This run uses the ASAP7 PDK with modified .lib files. The gates' delay, capacitance and power values were changed, so the results differ from those of the original ASAP7. The other PDK files (.lef, .gds, wire RC) are unchanged.

===== src/rtl/aes_128_inv_pkg.sv =====
// Shared types and constants for the AES-128 inverse-cipher round controller.
package aes_128_inv_pkg;

   localparam int NR            = 10;
   localparam int CLK_PER_ROUND = 3;
   localparam int ROUND_CNT_MAX = 29;
   localparam int KEY_ADDR_W    = 4;
   localparam int CNT_W         = 5;

   typedef enum logic [2:0] {
      IDLE,
      KEXP,
      INIT,
      ROUND,
      DONE
   } state_t;

endpackage


===== src/rtl/aes_128_inv_control_3clk_if.sv =====
// Request/status and round-key store handshake between the controller and its datapath.
interface aes_128_inv_control_3clk_if;

   logic                                  in_en;
   logic                                  new_key;
   logic                                  key_step;
   logic                                  key_wr_en;
   logic                                  key_rd_en;
   logic [aes_128_inv_pkg::KEY_ADDR_W-1:0] key_addr;
   logic                                  en_invmixcol;
   logic                                  busy;
   logic                                  out_en;
   logic                                  in_en_collision_irq_pulse;

   modport master (
      output in_en, new_key,
      input  key_step, key_wr_en, key_rd_en, key_addr,
             en_invmixcol, busy, out_en, in_en_collision_irq_pulse
   );

   modport slave (
      input  in_en, new_key,
      output key_step, key_wr_en, key_rd_en, key_addr,
             en_invmixcol, busy, out_en, in_en_collision_irq_pulse
   );

endinterface


===== src/rtl/aes_128_round_timer.sv =====
// Free-running 0..29 round counter with a mod-3 phase and a round index (0..9).
module aes_128_round_timer
   import aes_128_inv_pkg::*;
(
   input  logic                  clk,
   input  logic                  kill_n,
   input  logic                  i_clr,
   output logic [CNT_W-1:0]      o_count,
   output logic [KEY_ADDR_W-1:0] o_round_idx,
   output logic                  o_phase0,
   output logic                  o_phase2
);

   logic [CNT_W-1:0]      r_count;
   logic [1:0]            r_phase;
   logic [KEY_ADDR_W-1:0] r_round_idx;

   // NOTE: sequential state uses non-blocking assignments so every register samples pre-edge values.
   always_ff @(posedge clk) begin
      if (!kill_n || i_clr) begin
         r_count     <= '0;
         r_phase     <= '0;
         r_round_idx <= '0;
      end else begin
         r_count <= (r_count == CNT_W'(ROUND_CNT_MAX)) ? '0 : r_count + CNT_W'(1);
         if (r_phase == 2'(CLK_PER_ROUND - 1)) begin
            r_phase     <= '0;
            r_round_idx <= (r_round_idx == KEY_ADDR_W'(NR - 1)) ? '0 : r_round_idx + KEY_ADDR_W'(1);
         end else begin
            r_phase <= r_phase + 2'd1;
         end
      end
   end

   assign o_count     = r_count;
   assign o_round_idx = r_round_idx;
   assign o_phase0    = (r_phase == 2'd0);
   assign o_phase2    = (r_phase == 2'(CLK_PER_ROUND - 1));

endmodule


===== src/rtl/aes_128_inv_control_3clk.sv =====
// AES-128 decryption sequencer: optional key expansion, initial AddRoundKey, 10 rounds of 3 clocks.
// Optional key caching across requests is enabled by defining AES_INV_KEY_CACHE_EN.
module aes_128_inv_control_3clk
   import aes_128_inv_pkg::*;
(
   input  logic                          clk,
   input  logic                          kill_n,
   aes_128_inv_control_3clk_if.slave     bus
);

   state_t                r_state;
   state_t                w_state_nxt;
   logic                  w_timer_clr;
   logic [CNT_W-1:0]      w_count;
   logic [KEY_ADDR_W-1:0] w_round_idx;
   logic                  w_phase0;
   logic                  w_phase2;
   logic                  w_cnt_last;
   logic                  w_busy;
   logic                  w_need_kexp;
   logic                  r_collision;

   aes_128_round_timer u_timer (
      .clk         (clk),
      .kill_n      (kill_n),
      .i_clr       (w_timer_clr),
      .o_count     (w_count),
      .o_round_idx (w_round_idx),
      .o_phase0    (w_phase0),
      .o_phase2    (w_phase2)
   );

   assign w_cnt_last = (w_count == CNT_W'(ROUND_CNT_MAX));
   assign w_busy     = (r_state == KEXP) || (r_state == INIT) || (r_state == ROUND);

`ifdef AES_INV_KEY_CACHE_EN
   logic r_key_cached;

   // Only a completed expansion marks the store valid; a kill mid-expansion leaves it invalid.
   always_ff @(posedge clk) begin
      if (!kill_n) begin
         r_key_cached <= 1'b0;
      end else if (r_state == KEXP && w_cnt_last) begin
         r_key_cached <= 1'b1;
      end
   end

   assign w_need_kexp = bus.new_key | ~r_key_cached;
`else
   // Without a cache every request re-expands, whatever new_key says.
   assign w_need_kexp = bus.new_key | 1'b1;
`endif

   always_ff @(posedge clk) begin
      if (!kill_n) begin
         r_state     <= IDLE;
         r_collision <= 1'b0;
      end else begin
         r_state     <= w_state_nxt;
         r_collision <= bus.in_en & w_busy;
      end
   end

   // NOTE: every always_comb output gets a default first so no path can infer a latch.
   always_comb begin
      w_state_nxt = r_state;
      case (r_state)
         IDLE:    if (bus.in_en) w_state_nxt = w_need_kexp ? KEXP : INIT;
         KEXP:    if (w_cnt_last) w_state_nxt = INIT;
         INIT:    w_state_nxt = ROUND;
         ROUND:   if (w_cnt_last) w_state_nxt = DONE;
         DONE:    w_state_nxt = bus.in_en ? (w_need_kexp ? KEXP : INIT) : IDLE;
         default: w_state_nxt = IDLE;
      endcase
   end

   // The counter restarts on every entry to a counted state, including DONE -> KEXP.
   assign w_timer_clr = ((w_state_nxt == KEXP)  && (r_state != KEXP)) ||
                        ((w_state_nxt == ROUND) && (r_state != ROUND));

   always_comb begin
      bus.key_step     = 1'b0;
      bus.key_wr_en    = 1'b0;
      bus.key_rd_en    = 1'b0;
      bus.key_addr     = '0;
      bus.en_invmixcol = 1'b0;
      case (r_state)
         KEXP: begin
            bus.key_step = w_phase0;
            if (w_count == '0) begin
               bus.key_wr_en = 1'b1;
            end else if (w_phase2) begin
               bus.key_wr_en = 1'b1;
               bus.key_addr  = w_round_idx + KEY_ADDR_W'(1);
            end
         end
         INIT: begin
            bus.key_rd_en = 1'b1;
            bus.key_addr  = KEY_ADDR_W'(NR);
         end
         ROUND: begin
            if (w_phase0) begin
               bus.key_rd_en = 1'b1;
               bus.key_addr  = KEY_ADDR_W'(NR - 1) - w_round_idx;
            end
            // The last round skips InvMixColumns.
            bus.en_invmixcol = (w_count <= CNT_W'(ROUND_CNT_MAX - CLK_PER_ROUND));
         end
         default: ;
      endcase
   end

   assign bus.busy                      = w_busy;
   assign bus.out_en                    = (r_state == DONE);
   assign bus.in_en_collision_irq_pulse = r_collision;

endmodule


===== src/flat_wrapper.sv =====
// flat-port wrapper written by rule: the top's interface ports become plain ports
module aes_128_inv_control_3clk_flat import aes_128_inv_pkg::*;
  (clk, kill_n, bus_in_en, bus_new_key, bus_key_step, bus_key_wr_en, bus_key_rd_en, bus_key_addr, bus_en_invmixcol, bus_busy, bus_out_en, bus_in_en_collision_irq_pulse);
  aes_128_inv_control_3clk_if bus_i ();
  input  logic clk;
  input  logic kill_n;
  input wire logic [$bits(bus_i.in_en)-1:0] bus_in_en;
  input wire logic [$bits(bus_i.new_key)-1:0] bus_new_key;
  output wire logic [$bits(bus_i.key_step)-1:0] bus_key_step;
  output wire logic [$bits(bus_i.key_wr_en)-1:0] bus_key_wr_en;
  output wire logic [$bits(bus_i.key_rd_en)-1:0] bus_key_rd_en;
  output wire logic [$bits(bus_i.key_addr)-1:0] bus_key_addr;
  output wire logic [$bits(bus_i.en_invmixcol)-1:0] bus_en_invmixcol;
  output wire logic [$bits(bus_i.busy)-1:0] bus_busy;
  output wire logic [$bits(bus_i.out_en)-1:0] bus_out_en;
  output wire logic [$bits(bus_i.in_en_collision_irq_pulse)-1:0] bus_in_en_collision_irq_pulse;
  assign bus_i.in_en = bus_in_en;
  assign bus_i.new_key = bus_new_key;
  assign bus_key_step = bus_i.key_step;
  assign bus_key_wr_en = bus_i.key_wr_en;
  assign bus_key_rd_en = bus_i.key_rd_en;
  assign bus_key_addr = bus_i.key_addr;
  assign bus_en_invmixcol = bus_i.en_invmixcol;
  assign bus_busy = bus_i.busy;
  assign bus_out_en = bus_i.out_en;
  assign bus_in_en_collision_irq_pulse = bus_i.in_en_collision_irq_pulse;
  aes_128_inv_control_3clk u_core (.clk(clk), .kill_n(kill_n), .bus(bus_i));
endmodule

===== config.mk =====
export PLATFORM = asap7
export DESIGN_NAME = aes_128_inv_control_3clk_flat
export DESIGN_NICKNAME = d
export VERILOG_FILES = /design/src/rtl/aes_128_inv_pkg.sv /design/src/rtl/aes_128_inv_control_3clk_if.sv /design/src/rtl/aes_128_round_timer.sv /design/src/rtl/aes_128_inv_control_3clk.sv /design/src/flat_wrapper.sv
export SDC_FILE = /design/constraint.sdc
export NUM_CORES = 1
export LEC_CHECK = 0
export BUFFER_PORTS_ARGS = -buffer_cell BUFx2_ASAP7_75t_R
export CORE_MARGIN = 1.5
export CORE_UTILIZATION = 40
export CORNER = TC
export CTS_BUF_LIST = BUFx4_ASAP7_75t_R BUFx8_ASAP7_75t_R BUFx16f_ASAP7_75t_R
export DETAILED_ROUTE_END_ITERATION = 10
export HOLD_SLACK_MARGIN = 8.0
export MAX_ROUTING_LAYER = M5
export SYNTH_ARGS = -nofsm -noshare
export SYNTH_HDL_FRONTEND = slang
export SYNTH_HIERARCHICAL = 1
export SYNTH_MINIMUM_KEEP_SIZE = 0
export SYNTH_SLANG_ARGS = --single-unit
export TC_NLDM_LIB_FILES = /design/modified/asap7sc7p5t_AO_RVT_TT_nldm_211120.lib /design/modified/asap7sc7p5t_INVBUF_RVT_TT_nldm_220122.lib /design/modified/asap7sc7p5t_OA_RVT_TT_nldm_211120.lib /design/modified/asap7sc7p5t_SIMPLE_RVT_TT_nldm_211120.lib /design/modified/asap7sc7p5t_SEQ_RVT_TT_nldm_220123.lib

===== constraint.sdc =====
# times in ps, capacitances in fF
create_clock -name clk -period 590 [get_ports clk]
set_input_delay 0 -clock clk [delete_from_list [all_inputs] [get_ports clk]]
set_output_delay 0 -clock clk [all_outputs]
set_load 2 [all_outputs]

===== asap7_excerpts/config.mk =====
# Excerpt of asap7/config.mk
# The design's config.mk overrides what is set with ?=.
export DONT_USE_CELLS          = *x1p*_ASAP7* *xp*_ASAP7*
export DONT_USE_CELLS          += SDF* ICG*
export IO_PLACER_H             ?= M4
export IO_PLACER_V             ?= M5
export PLACE_DENSITY ?= 0.60
export MIN_ROUTING_LAYER       ?= M2
export MIN_CLK_ROUTING_LAYER   ?= M4
export MAX_ROUTING_LAYER       ?= M7

===== asap7_excerpts/tech.lef =====
# Excerpt of asap7/lef/asap7_tech_1x_201209.lef
LAYER M1
  TYPE ROUTING ;
  DIRECTION VERTICAL ;
  PITCH 0.036 ;
  WIDTH 0.018 ;
END M1
LAYER M2
  TYPE ROUTING ;
  DIRECTION HORIZONTAL ;
  WIDTH 0.018 ;
  PITCH 0.045 0.036 ;
END M2
LAYER M3
  TYPE ROUTING ;
  DIRECTION VERTICAL ;
  PITCH 0.036 ;
  WIDTH 0.018 ;
END M3
LAYER M4
  TYPE ROUTING ;
  DIRECTION HORIZONTAL ;
  PITCH 0.048 ;
  WIDTH 0.024 ;
END M4
LAYER M5
  TYPE ROUTING ;
  DIRECTION VERTICAL ;
  PITCH 0.048 ;
  WIDTH 0.024 ;
END M5
LAYER M6
  TYPE ROUTING ;
  DIRECTION HORIZONTAL ;
  PITCH 0.064 ;
  WIDTH 0.032 ;
END M6
LAYER M7
  TYPE ROUTING ;
  DIRECTION VERTICAL ;
  PITCH 0.064 ;
  WIDTH 0.032 ;
  TYPE ROUTING ;
  DIRECTION VERTICAL ;
END M7
# Excerpt of asap7/lef/asap7sc7p5t_28_R_1x_220121a.lef
SITE asap7sc7p5t
  CLASS CORE ;
  SIZE 0.054 BY 0.270 ;
END asap7sc7p5t

===== asap7_excerpts/setRC.tcl =====
# Excerpt of asap7/setRC.tcl
# kohm/um and fF/um, for estimates until the routed wires are extracted.
set_layer_rc -layer M2 -resistance 4.62311E-02 -capacitance 1.84542E-01
set_layer_rc -layer M3 -resistance 3.63251E-02 -capacitance 1.53955E-01
set_layer_rc -layer M4 -resistance 2.03083E-02 -capacitance 1.89434E-01
set_layer_rc -layer M5 -resistance 1.93005E-02 -capacitance 1.71593E-01
set_layer_rc -layer M6 -resistance 1.18619E-02 -capacitance 1.76146E-01
set_layer_rc -layer M7 -resistance 1.25311E-02 -capacitance 1.47030E-01
set_wire_rc -signal -resistance 3.23151E-02 -capacitance 1.73323E-01
set_wire_rc -clock -resistance 5.13971E-02 -capacitance 1.44549E-01

===== asap7_excerpts/modified/cells.lib =====
/* Modified .lib (not the original ASAP7 values) */
/* Excerpt of the modified library that the flow read. Cells: for some kinds of gate, the type with
   the most total area after synthesis. Some cells of the worst setup path after synthesis are
   included. Some of that path's arcs have their delay table, with only the index points near the
   path's slews and loads. Where several tables fit an arc's edges, the slowest sets its delay;
   tables that set no delay on this path are left out. Further tables are examples, with their first
   few index points only. All files have the units and conditions of the first. Everything else is
   left out. */
/* /design/modified/asap7sc7p5t_AO_RVT_TT_nldm_211120.lib (modified) */
library (asap7sc7p5t_AO_RVT_TT_nldm_211120) {
  delay_model : table_lookup;
  capacitive_load_unit (1,ff);
  leakage_power_unit : "1pW";
  time_unit : "1ps";
  voltage_unit : "1V";
  input_threshold_pct_fall : 50;
  input_threshold_pct_rise : 50;
  nom_voltage : 0.7;
  output_threshold_pct_fall : 50;
  output_threshold_pct_rise : 50;
  slew_lower_threshold_pct_fall : 10;
  slew_lower_threshold_pct_rise : 10;
  slew_upper_threshold_pct_fall : 90;
  slew_upper_threshold_pct_rise : 90;
  lu_table_template (delay_template_7x7_x1) {
    variable_1 : input_net_transition;
    variable_2 : total_output_net_capacitance;
  }
  cell (AO21x1_ASAP7_75t_R) {
    area : 0.08748;
    leakage_power () {
      value : 254.799;
    }
    pin (Y) {
      direction : output;
      function : "(A1 * A2) + (B)";
      timing () {
        related_pin : "A1";
        timing_sense : positive_unate;
        timing_type : combinational;
        cell_rise (delay_template_7x7_x1) {
          index_1 ("5, 10");
          index_2 ("0.72, 1.44");
          values ( \
            "18.8479, 22.5473", \
            "20.1003, 23.7979" \
          );
        }
      }
    }
    pin (A1) {
      direction : input;
      capacitance : 0.578266;
      rise_capacitance : 0.578266;
      fall_capacitance : 0.569378;
    }
    pin (A2) {
      direction : input;
      capacitance : 0.592821;
      rise_capacitance : 0.592821;
      fall_capacitance : 0.592394;
    }
    pin (B) {
      direction : input;
      capacitance : 0.593566;
      rise_capacitance : 0.58709;
      fall_capacitance : 0.593566;
    }
  }
}
/* /design/modified/asap7sc7p5t_INVBUF_RVT_TT_nldm_220122.lib (modified) */
library (asap7sc7p5t_INVBUF_RVT_TT_nldm_211120) {
  lu_table_template (delay_template_7x7_x1) {
    variable_1 : input_net_transition;
    variable_2 : total_output_net_capacitance;
  }
  cell (BUFx3_ASAP7_75t_R) {
    area : 0.08748;
    leakage_power () {
      value : 337.649;
    }
    pin (Y) {
      direction : output;
      function : "A";
      timing () {
        related_pin : "A";
        timing_sense : positive_unate;
        timing_type : combinational;
        cell_rise (delay_template_7x7_x1) {
          index_1 ("5, 10, 20");
          index_2 ("1.44, 2.88");
          values ( \
            "21.9303, 25.3725", \
            "24.4644, 27.8894", \
            "29.171, 32.562" \
          );
        }
      }
    }
    pin (A) {
      direction : input;
      capacitance : 0.812171;
      rise_capacitance : 0.812171;
      fall_capacitance : 0.81214;
    }
  }
  cell (INVx1_ASAP7_75t_R) {
    area : 0.04374;
    leakage_power () {
      value : 117.154;
    }
    pin (Y) {
      direction : output;
      function : "!A";
      timing () {
        related_pin : "A";
        timing_sense : negative_unate;
        timing_type : combinational;
        cell_rise (delay_template_7x7_x1) {
          index_1 ("5, 10, 20");
          index_2 ("1.44, 2.88, 5.76");
          values ( \
            "13.7777, 21.8057, 37.7658", \
            "16.2623, 24.2381, 40.2332", \
            "21.376, 29.6304, 45.4405" \
          );
        }
      }
    }
    pin (A) {
      direction : input;
      capacitance : 0.787309;
      rise_capacitance : 0.787309;
      fall_capacitance : 0.786952;
    }
  }
  cell (INVx2_ASAP7_75t_R) {
    area : 0.05832;
    pin (Y) {
      direction : output;
      function : "!A";
      timing () {
        related_pin : "A";
        timing_sense : negative_unate;
        timing_type : combinational;
        cell_fall (delay_template_7x7_x1) {
          index_1 ("40, 80, 160");
          index_2 ("1.44, 2.88, 5.76");
          values ( \
            "17.6397, 24.1846, 33.9241", \
            "23.0152, 32.0685, 45.6967", \
            "29.6701, 42.1922, 60.7713" \
          );
        }
      }
    }
    pin (A) {
      direction : input;
      capacitance : 1.51487;
      rise_capacitance : 1.51487;
      fall_capacitance : 1.51334;
    }
  }
}
/* /design/modified/asap7sc7p5t_OA_RVT_TT_nldm_211120.lib (modified) */
library (asap7sc7p5t_OA_RVT_TT_nldm_211120) {
  lu_table_template (delay_template_7x7_x1) {
    variable_1 : input_net_transition;
    variable_2 : total_output_net_capacitance;
  }
  power_lut_template (power_template_7x7_x1) {
    variable_1 : input_transition_time;
    variable_2 : total_output_net_capacitance;
  }
  cell (OA211x2_ASAP7_75t_R) {
    area : 0.11664;
    pin (Y) {
      direction : output;
      function : "(A1 * B * C) + (A2 * B * C)";
      timing () {
        related_pin : "C";
        timing_sense : positive_unate;
        timing_type : combinational;
        when : "(A1 * !A2 * B)";
        cell_rise (delay_template_7x7_x1) {
          index_1 ("10, 20, 40, 80");
          index_2 ("1.44, 2.88");
          values ( \
            "40.7496, 46.7306", \
            "43.4281, 49.3962", \
            "48.0963, 54.087", \
            "55.4823, 61.6224" \
          );
        }
      }
    }
    pin (A1) {
      direction : input;
      capacitance : 0.488092;
      rise_capacitance : 0.483123;
      fall_capacitance : 0.488092;
    }
    pin (A2) {
      direction : input;
      capacitance : 0.516908;
      rise_capacitance : 0.516651;
      fall_capacitance : 0.516908;
    }
    pin (B) {
      direction : input;
      capacitance : 0.393812;
      rise_capacitance : 0.393812;
      fall_capacitance : 0.387549;
    }
    pin (C) {
      direction : input;
      capacitance : 0.404454;
      rise_capacitance : 0.404454;
      fall_capacitance : 0.395856;
    }
  }
  cell (OA21x2_ASAP7_75t_R) {
    area : 0.10206;
    leakage_power () {
      value : 405.434;
    }
    pin (Y) {
      direction : output;
      function : "(A1 * B) + (A2 * B)";
      internal_power () {
        related_pin : "B";
        when : "(!A1 * A2)";
        rise_power (power_template_7x7_x1) {
          index_1 ("5, 10");
          index_2 ("1.44, 2.88, 5.76");
          values ( \
            "0.183646, 0.192521, 0.201525", \
            "0.179731, 0.188338, 0.197572" \
          );
        }
      }
    }
    pin (A1) {
      direction : input;
      capacitance : 0.554684;
      rise_capacitance : 0.547145;
      fall_capacitance : 0.554684;
    }
    pin (A2) {
      direction : input;
      capacitance : 0.584891;
      rise_capacitance : 0.583924;
      fall_capacitance : 0.584891;
    }
    pin (B) {
      direction : input;
      capacitance : 0.572654;
      rise_capacitance : 0.572654;
      fall_capacitance : 0.565111;
    }
  }
}
/* /design/modified/asap7sc7p5t_SIMPLE_RVT_TT_nldm_211120.lib (modified) */
library (asap7sc7p5t_SIMPLE_RVT_TT_nldm_211120) {
  lu_table_template (delay_template_7x7_x1) {
    variable_1 : input_net_transition;
    variable_2 : total_output_net_capacitance;
  }
  power_lut_template (power_template_7x7_x1) {
    variable_1 : input_transition_time;
    variable_2 : total_output_net_capacitance;
  }
  cell (AND2x2_ASAP7_75t_R) {
    area : 0.08748;
    leakage_power () {
      value : 390.941;
    }
    pin (Y) {
      direction : output;
      function : "(A * B)";
      timing () {
        related_pin : "A";
        timing_sense : positive_unate;
        timing_type : combinational;
        cell_rise (delay_template_7x7_x1) {
          index_1 ("20, 40");
          index_2 ("1.44, 2.88, 5.76");
          values ( \
            "19.0042, 21.9571, 27.1185", \
            "22.1471, 25.1493, 30.3882" \
          );
        }
      }
      timing () {
        related_pin : "B";
        timing_sense : positive_unate;
        timing_type : combinational;
        cell_fall (delay_template_7x7_x1) {
          index_1 ("20, 40");
          index_2 ("1.44, 2.88");
          values ( \
            "19.9854, 22.5204", \
            "25.2827, 27.9057" \
          );
        }
      }
      internal_power () {
        related_pin : "B";
        rise_power (power_template_7x7_x1) {
          index_1 ("5, 10");
          index_2 ("1.44, 2.88");
          values ( \
            "0.201362, 0.210478", \
            "0.197472, 0.206488" \
          );
        }
      }
    }
    pin (A) {
      direction : input;
      capacitance : 0.642824;
      rise_capacitance : 0.642824;
      fall_capacitance : 0.625237;
    }
    pin (B) {
      direction : input;
      capacitance : 0.700008;
      rise_capacitance : 0.699613;
      fall_capacitance : 0.700008;
    }
  }
  cell (NAND2x1_ASAP7_75t_R) {
    area : 0.08748;
    leakage_power () {
      value : 222.615;
    }
    pin (Y) {
      direction : output;
      function : "(!A) + (!B)";
      timing () {
        related_pin : "A";
        timing_sense : negative_unate;
        timing_type : combinational;
        cell_rise (delay_template_7x7_x1) {
          index_1 ("5, 10, 20");
          index_2 ("0.72, 1.44, 2.88");
          values ( \
            "10.2733, 13.2079, 18.9316", \
            "11.9716, 15.0025, 20.707", \
            "15.5932, 18.567, 24.3422" \
          );
        }
      }
    }
    pin (A) {
      direction : input;
      capacitance : 0.881263;
      rise_capacitance : 0.881263;
      fall_capacitance : 0.849034;
    }
    pin (B) {
      direction : input;
      capacitance : 0.881395;
      rise_capacitance : 0.88007;
      fall_capacitance : 0.881395;
    }
  }
  cell (NOR2x1_ASAP7_75t_R) {
    area : 0.08748;
    leakage_power () {
      value : 136.224;
    }
    pin (Y) {
      direction : output;
      function : "(!A * !B)";
      timing () {
        related_pin : "A";
        timing_sense : negative_unate;
        timing_type : combinational;
        cell_rise (delay_template_7x7_x1) {
          index_1 ("5, 10, 20");
          index_2 ("0.72, 1.44, 2.88");
          values ( \
            "10.5406, 13.727, 20.0043", \
            "12.2483, 15.4599, 21.7698", \
            "14.9596, 18.5332, 24.877" \
          );
        }
      }
    }
    pin (A) {
      direction : input;
      capacitance : 0.921251;
      rise_capacitance : 0.886644;
      fall_capacitance : 0.921251;
    }
    pin (B) {
      direction : input;
      capacitance : 0.935806;
      rise_capacitance : 0.935806;
      fall_capacitance : 0.933533;
    }
  }
  cell (OR3x1_ASAP7_75t_R) {
    area : 0.08748;
    leakage_power () {
      value : 143.24;
    }
    pin (Y) {
      direction : output;
      function : "(A) + (B) + (C)";
      timing () {
        related_pin : "A";
        timing_sense : positive_unate;
        timing_type : combinational;
        cell_rise (delay_template_7x7_x1) {
          index_1 ("5, 10");
          index_2 ("0.72, 1.44");
          values ( \
            "16.0987, 19.8016", \
            "18.1263, 21.8222" \
          );
        }
      }
    }
    pin (A) {
      direction : input;
      capacitance : 0.786707;
      rise_capacitance : 0.786707;
      fall_capacitance : 0.783918;
    }
    pin (B) {
      direction : input;
      capacitance : 0.735572;
      rise_capacitance : 0.720518;
      fall_capacitance : 0.735572;
    }
    pin (C) {
      direction : input;
      capacitance : 0.735953;
      rise_capacitance : 0.719494;
      fall_capacitance : 0.735953;
    }
  }
  cell (XNOR2x2_ASAP7_75t_R) {
    area : 0.16038;
    leakage_power () {
      value : 541.67;
    }
    pin (Y) {
      direction : output;
      function : "(A * B) + (!A * !B)";
      timing () {
        related_pin : "A";
        timing_sense : positive_unate;
        timing_type : combinational;
        when : "B";
        cell_rise (delay_template_7x7_x1) {
          index_1 ("5, 10, 20");
          index_2 ("1.44, 2.88");
          values ( \
            "22.791, 26.6373", \
            "23.9926, 27.8385", \
            "26.3324, 30.1655" \
          );
        }
      }
    }
    pin (A) {
      direction : input;
      capacitance : 1.15746;
      rise_capacitance : 1.15239;
      fall_capacitance : 1.15746;
    }
    pin (B) {
      direction : input;
      capacitance : 1.11901;
      rise_capacitance : 1.11901;
      fall_capacitance : 0.994566;
    }
  }
}
/* /design/modified/asap7sc7p5t_SEQ_RVT_TT_nldm_220123.lib (modified) */
library (asap7sc7p5t_SEQ_RVT_TT_nldm_220123) {
  lu_table_template (delay_template_7x7) {
    variable_1 : input_net_transition;
    variable_2 : total_output_net_capacitance;
  }
  power_lut_template (passive_power_template_7x1) {
    variable_1 : input_transition_time;
  }
  cell (DFFHQNx1_ASAP7_75t_R) {
    area : 0.2916;
    leakage_power () {
      value : 454.879;
    }
    pin (QN) {
      direction : output;
      function : "IQN";
      timing () {
        related_pin : "CLK";
        timing_sense : non_unate;
        timing_type : rising_edge;
        cell_rise (delay_template_7x7) {
          index_1 ("5, 10");
          index_2 ("2.88, 5.76, 11.52");
          values ( \
            "60.8888, 74.4625, 98.5699", \
            "62.6564, 76.2283, 100.336" \
          );
        }
      }
    }
    pin (CLK) {
      direction : input;
      capacitance : 0.588673;
      rise_capacitance : 0.588339;
      fall_capacitance : 0.588673;
      internal_power () {
        when : "(!D * !QN)";
        fall_power (passive_power_template_7x1) {
          index_1 ("5, 10");
          values ( \
            "0.550884, 0.547589" \
          );
        }
      }
    }
    pin (D) {
      direction : input;
      capacitance : 0.692939;
      rise_capacitance : 0.692939;
      fall_capacitance : 0.689075;
    }
    ff (IQN,IQNN) {
      clocked_on : "CLK";
      next_state : "!D";
    }
  }
}

# results with the modified .lib
# --- Word-level counts from Yosys, hierarchy flattened ---
# Cells that the tools add are included.
word_totals:
  wordCells: 51
  inputBits: 4
  out_inout_bits: 11
  regBits: 15
classes:
  n_reduce_logical: 12
  mux: 17
  bitwise_logic: 1
  n_addsub: 4
  n_lt_le_gt_ge: 1
  eq_ne: 11
op_table:
  columns: ["operator", "n"]
  rows:
  - ["4-bit 2-to-1 mux", 4]
  - ["3-bit case mux with 5 select lines", 1]
  - ["4-bit case mux with 3 select lines", 1]
  - ["3-bit by 2-bit equality test with 1-bit output, second input constant", 3]
  - ["3-bit 2-to-1 mux", 3]
  - ["1-bit 2-to-1 mux", 7]
  - ["3-bit by 1-bit equality test with 1-bit output, second input constant", 2]
  - ["5-bit by 1-bit adder with 5-bit output, second input constant", 1]
  - ["5-bit equality test, second input constant", 1]
  - ["5-bit less-or-equal comparator, second input constant", 1]
  - ["5-bit logical NOT", 1]
  - ["4-bit by 1-bit adder with 4-bit output, second input constant", 1]
  - ["4-bit equality test, second input constant", 1]
  - ["1-bit logical OR", 4]
  - ["2-bit OR reduction", 2]
  - ["4-bit subtractor, first input constant", 1]
  - ["3-bit equality test, second input constant", 1]
  - ["3-bit logical NOT", 1]
  - ["3-bit by 1-bit inequality test with 1-bit output, second input constant", 1]
  - ["3-bit by 2-bit inequality test with 1-bit output, second input constant", 1]
  - ["2-bit by 1-bit adder with 2-bit output, second input constant", 1]
  - ["2-bit equality test, second input constant", 1]
  - ["1-bit logical AND", 2]
  - ["2-bit logical NOT", 1]
  - ["other kinds (3)", 3]

# --- Logic depth before layout (Yosys ltp) ---
logic_depth:
  word_depth: 8
  depth_mapped: 6
  depth_no_buf: 6

# --- Cells and area by module ---
# Netlist, hierarchy kept.
by_module_without_submodules:
  columns: ["mod", "cells_per_inst", "seq_area_each_um2", "area_per_inst_um2", "n_inst"]
  rows:
  - ["aes_128_round_timer", 60, 3.208, 7.377, 1]
  - ["aes_128_inv_control_3clk", 51, 1.166, 5.759, 1]

# --- Worst setup path before layout ---
# No wires, ideal clock.
synth_timing:
  path_type: "register -> register"
  startpoint: "register u_core.r_state[1]"
  endpoint: "register u_core.u_timer.r_count[4], in the netlist u_core/u_timer/o_count[4]"
  period_less_slack_ps: 274.2
  t_arrival_ps: 252.7
  n_path_buf: 0
  setup_ps: 21.5
  path_slack_ps: 315.8
  required_ps: 568.5
  stages_incl_launch_ff: 7
  path_cell_list: "DFFHQNx1 -> INVx2 -> AND2x2 -> OA21x2 -> INVx1 -> AND2x2 -> OA211x2"
synth_between:
  elab_chain_cells: 7
  word_cells_on_any_way: 18
  classes_between: "eq/ne: 8; mux: 4; reduce/logical: 6"
synth_lines:
  columns: ["element", "line", "rtl"]
  rows:
  - ["from (decl)", "aes_128_inv_control_3clk.sv:11", "state_t r_state;"]
  - ["from (signal assigned)", "aes_128_inv_control_3clk.sv:59", "r_state <= w_state_nxt;"]
  - ["3-bit equality test, or another cell as far along", "aes_128_inv_control_3clk.sv:67", "case (r_state)"]
  - ["3-bit case mux with 5 select lines", "aes_128_inv_control_3clk.sv:67", null]
  - ["3-bit by 1-bit equality test with 1-bit output / 3-bit by 2-bit equality test with 1-bit output (equally long branches)", "aes_128_inv_control_3clk.sv:78, aes_128_inv_control_3clk.sv:79", null]
  - ["1-bit logical AND, on equally long branches", "aes_128_inv_control_3clk.sv:78, aes_128_inv_control_3clk.sv:79", null]
  - ["1-bit logical OR (*)", "aes_128_inv_control_3clk.sv:78", "assign w_timer_clr = ((w_state_nxt == KEXP) && (r_state != KEXP)) ||"]
  - ["named net u_core.w_timer_clr", "aes_128_inv_control_3clk.sv:13", "logic w_timer_clr;"]
  - ["1-bit logical OR (*)", "aes_128_round_timer.sv:20", "if (!kill_n || i_clr) begin"]
  - ["2-bit OR reduction (no source line) (*)", null, null]
  - ["to (signal assigned)", "aes_128_round_timer.sv:25", "r_count <= (r_count == CNT_W'(ROUND_CNT_MAX)) ? '0 : r_count + CNT_W'(1);"]
  - ["to (decl)", "aes_128_round_timer.sv:14", "logic [CNT_W-1:0] r_count;"]
# The timed path passes the listed nets; every way through them passes the cells marked *.
# A chain may end at the register's enable or synchronous reset.

# --- Worst setup path in the final report ---
layout_timing:
  startpoint: "register u_core.u_timer.r_count[2], in the netlist u_core/u_timer/o_count[2]"
  endpoint: "output bus_key_addr[2]"
layout_between:
  elab_chain_cells: 3
layout_lines:
  columns: ["element", "line", "rtl"]
  rows:
  - ["5-bit logical NOT", "aes_128_inv_control_3clk.sv:90", "if (w_count == '0) begin"]
  - ["4-bit 2-to-1 mux", "aes_128_inv_control_3clk.sv:90", null]
  - ["4-bit case mux with 3 select lines", "aes_128_inv_control_3clk.sv:87", "case (r_state)"]
  - ["to (decl)", "flat_wrapper.sv:12", "output wire logic [$bits(bus_i.key_addr)-1:0] bus_key_addr;"]
# Every way passes these cells.

# --- Use of the excerpt's cells after synthesis ---
synth_cell_usage:
  columns: ["cell_type", "n", "total_area_um2"]
  rows:
  - ["DFFHQNx1", 15, 4.374]
  - ["AND2x2", 15, 1.312]
  - ["OA21x2", 10, 1.021]
  - ["NAND2x1", 7, 0.612]
  - ["INVx1", 13, 0.569]
  - ["XNOR2x2", 3, 0.481]
  - ["AO21x1", 5, 0.437]
  - ["OA211x2", 3, 0.350]
  - ["OR3x1", 4, 0.350]
  - ["NOR2x1", 3, 0.262]
  - ["INVx2", 2, 0.117]
  - ["BUFx3", 1, 0.087]
  - ["other types (14)", 30, 3.164]
  - ["all cells", 111, 13.137]

# --- Cell delays on the worst setup path before layout ---
# No wires, ideal clock.
synth_path_start:
  path_type: "register -> register"
  launch_clk_at_ps: 0.0
synth_path_arcs:
  columns: ["cell_type", "arc", "edges", "input_slew_ps", "fanout", "load_fF", "arc_delay_ps", "out_arrival_ps"]
  rows:
  - ["DFFHQNx1", "CLK to QN", "rise to rise", 0.0, 6, 4.85, 68.4, 68.4]
  - ["INVx2", "A to Y", "rise to fall", 54.3, 6, 4.15, 31.9, 100.3]
  - ["AND2x2", "B to Y", "fall to fall", 35.9, 2, 1.12, 23.6, 123.9]
  - ["OA21x2", "A1 to Y", "fall to fall", 7.9, 2, 1.34, 35.1, 159.0]
  - ["INVx1", "A to Y", "fall to rise", 15.9, 3, 2.16, 23.3, 182.3]
  - ["AND2x2", "A to Y", "rise to rise", 31.7, 9, 5.71, 28.9, 211.3]
  - ["OA211x2", "C to Y", "rise to rise", 24.7, 1, 0.69, 41.4, 252.7]
synth_path_end:
  t_arrival_ps: 252.7
  required_ps: 568.5
  path_slack_ps: 315.8

# results with the modified .lib
==> results summary <==
The run finished with clean final reports. At the placement stage, the worst setup path has a slack of 279 ps. The synthesized area per cell is 0.118 um^2. Counting along the longest clock path gives a buffer depth of 2.

The number of clock buffers added by TritonCTS is 3. Entering global routing, the biggest net connects 11 pins. The half-perimeter wire length after detailed placement came out at 179 um. The M3 demand-to-capacity share in global routing is 0.0746. The worst register-to-register path ends at u_core/u_timer/o_count[4]$_SDFF_PP0_. For this run, global-route usage on M4 was measured as 0.0116. The total number of placement rows is 20. The highest ir drop seen on vdd is 2.66 mV.

Counting flops with an async set or reset pin after synthesis yields a share of 0. The via count of the first global-routing pass is 957. The horizontal extent of the die is 8.73 um.

The leakage power summed over all cells came out at 0.0324 uW. The buffer count from post-CTS setup fixing is 0. The total congestion overflow after global routing came out at 0. Based on the critical path, the design can be clocked at up to 2510 MHz. The final count of hold timing violations came out at 0. The worst setup margin came out at 191 ps. The congestion estimate from routability-driven global placement came to 0.510. The count of cell types in the netlist is 26. The launching instance or port of the critical path is u_core/u_timer/o_count[2]$_SDFF_PP0_. Synthesis inferred 15 register bits.

The number of max-cap violations is 0. The routed design has 239 um of wire. The clock transition at the registers of the reported paths is 32 ps. The number of DRC markers after the initial detailed-route iteration came out at 12. The filler cell count came out at 168.

The vias after detailed routing is 995. The detailed-router iteration count before antenna repair is 2. The synthesized area is 13.1 um^2. The post-synthesis cell count is 111. The boundary pin count is 15. Data on the critical path arrives at its endpoint at 399 ps. The number of warnings issued by yosys is 34. The post-cts gate resize count is 0. The startpoint of the worst-slack reg-to-reg timing path is u_core/r_state[1]$_SDFF_PN0_. Setup repair after global routing left no endpoint under its margin. The final max-slew violation count came to 0. The number of routed nets with antenna violations is 0. The overall fraction of global-route tracks in use came out at 0.0505. The initial core utilization came out at 0.429. The post-cts hold buffer count came out at 6. CTS built an H-tree with a depth of 1. After detailed routing, the average wire length per cell comes to 1.38 um. The CTS root buffer is BUFx4_ASAP7_75t_R. The total M3 wirelength after detailed routing is 112 um. At the worst endpoint, the required time is 590 ps. Counting instances, the worst hold path has a depth of 5. The top cell types in the final layout, fill and taps aside, are 19 x BUFx2_ASAP7_75t_R, 15 x AND2x2_ASAP7_75t_R, 15 x DFFHQNx1_ASAP7_75t_R. TritonCTS built the clock tree. The post-route clock period utilization came out at 0.677.

The busiest layer in global routing is M2. The register-to-register setup slack came out at 292 ps. The area growth from synthesis to layout is 21.5%. Measured against its own limit, the worst slew margin works out to 0.638.

In this run the power density over the cells is 3920 nW/um^2. The path with the worst hold slack has its endpoint at u_core/bus.in_en_collision_irq_pulse$_SDFF_PN0_. Port buffering added 13 buffers. The cell count of the worst reg-to-reg path came out at 6. The post-route cell area is 16.0 um^2. The post-layout net count is 138. In the global route stage, M2 resource usage came out at 0.0881.

The ratio of cells with drive above 1 in the final layout is 0.481. The clock skew came out at 4.61 ps. For this run, the leading register cell type out of synthesis is DFFHQNx1_ASAP7_75t_R. The global-route wire length before repair is 404 um. Using the TritonRoute via totals, the vias-per-cell ratio works out to 5.75. STA classifies the critical path endpoint as a primary output. The total negative setup slack is 0 ps. The chip height came out at 8.73 um. The area of the die came out at 76.2 um^2. The net count of the mapped netlist came out at 115. The proportion of synthesized chip area in sequential cells came out at 0.333.

The M2 wire length is 105 um. The floorplan step defined a core boundary enclosing 30.6 um^2. The worst setup path is launched from a flop. The remaining routing DRC violations came out at 0. In this run the most critical hold path is launched from bus_in_en. The tightest min-delay check is of the in -> reg type. The actual transition at the worst max-transition pin is 116 ps. Subtracting the final worst setup slack from the clock period gives 399 ps.

The clock latency on the worst-skew pair is 77 ps. The amount of wire on M4 after detailed routing is 13 um. The setup-violating endpoint count in the final report came out at 0. The post-place instance area is 15.2 um^2. Leaving out fill and tap cells, the most frequent cell in the layout is BUFx2_ASAP7_75t_R. The maximum fanout along the worst path came out at 6. The number of clock sinks is 15.

By startpoint and endpoint, the worst setup path is classified as reg -> out. The antenna cell count came out at 0.
-- flip-flops by register name, summed over array words and instances, names as in the netlist --
signal and count:
u_core/u_timer/o_round_idx 4, u_core/u_timer/o_count 5, u_core/u_timer/r_phase 2, u_core/r_state 3, u_core/bus.in_en_collision_irq_pulse 1
-- Yosys cell counts, types with 3 or more instances --
library cell          number  area, um^2
DFFHQNx1_ASAP7_75t_R      15        4.37
AND2x2_ASAP7_75t_R        15        1.31
AO21x1_ASAP7_75t_R         5       0.437
OA211x2_ASAP7_75t_R        3       0.350
XNOR2x2_ASAP7_75t_R        3       0.481
OA21x2_ASAP7_75t_R        10        1.02
NOR2x1_ASAP7_75t_R         3       0.262
AND3x1_ASAP7_75t_R        11       0.962
OR3x1_ASAP7_75t_R          4       0.350
OR4x1_ASAP7_75t_R          3       0.306
INVx1_ASAP7_75t_R         13       0.569
NAND2x1_ASAP7_75t_R        7       0.612
-- final cells by class --
type | instances | area (um^2) | area share
clock buffer | 3 | 0.306 | 0.0192
timing repair buffer | 19 | 1.39 | 0.0868
multi-input combinational | 78 | 7.84 | 0.491
inverter | 17 | 0.831 | 0.0521
clock inverter | 1 | 0.0583 | 0.00365
sequential | 15 | 4.37 | 0.274
tap | 40 | 1.17 | 0.0731
-- power by group --
group | switching, uW | leakage, uW | internal [uW]
clock | 12.1 | 0.000708 | 9.38
sequential | 1.63 | 0.00657 | 29.7
combinational | 4.86 | 0.0251 | 4.74
-- worst max-delay path, cell delays in order, from the launching register on --
cell	delay, ps
DFFHQNx1_ASAP7_75t_R	79
INVx1_ASAP7_75t_R	43
OR5x1_ASAP7_75t_R	70
AND5x1_ASAP7_75t_R	33
AND2x2_ASAP7_75t_R	19
OA222x2_ASAP7_75t_R	41
BUFx2_ASAP7_75t_R	35
-- kinds of logic after synthesis --
| group | share of synthesized area |
|---|---|
| and+or+nand+nor | 0.336 |
| AOI/OAI and AO/OA | 0.200 |
| buffers and inverters | 0.0699 |
| xor gates and xnor gates | 0.0610 |
| DFF | 0.333 |
-- how the worst max path moves through the flow --
| stage | endpoint | cells after the start |
|---|---|---|
| 6_report | bus_key_addr[2] | 6 |
| 5_1_grt | bus_key_addr[2] | 6 |
| 4_1_cts | bus_key_addr[2] | 6 |
| 3_5_place_dp | bus_key_addr[2] | 6 |
| 3_3_place_gp | bus_key_addr[2] | 6 |
| 2_1_floorplan | u_core/u_timer/o_count[4]$_SDFF_PP0_ | 6 |
-- through the flow --
step / utilization / std cells / total power [uW] / hold slack [ps]
2_1_floorplan: - / 111 / 39.7 / -0.101
3_3_place_gp: 0.495 / 163 / 41.6 / 26.2
3_5_place_dp: 0.495 / 163 / 41.7 / 26.8
4_1_cts: 0.521 / 173 / 62.7 / 18.1
5_1_grt: 0.521 / 173 / 64.4 / 19.3
6_report: 0.521 / 173 / 62.5 / 18.3
-- per-layer routing --
layer / share of wire / vias to the layer above
M1: - / 423
M7: 0 / -
M4: 0.054 / 12
M5: 0.029 / 0
M2: 0.44 / 519
M6: 0 / 0
M3: 0.47 / 41
Note: power is estimated with default switching activity, not from simulation.
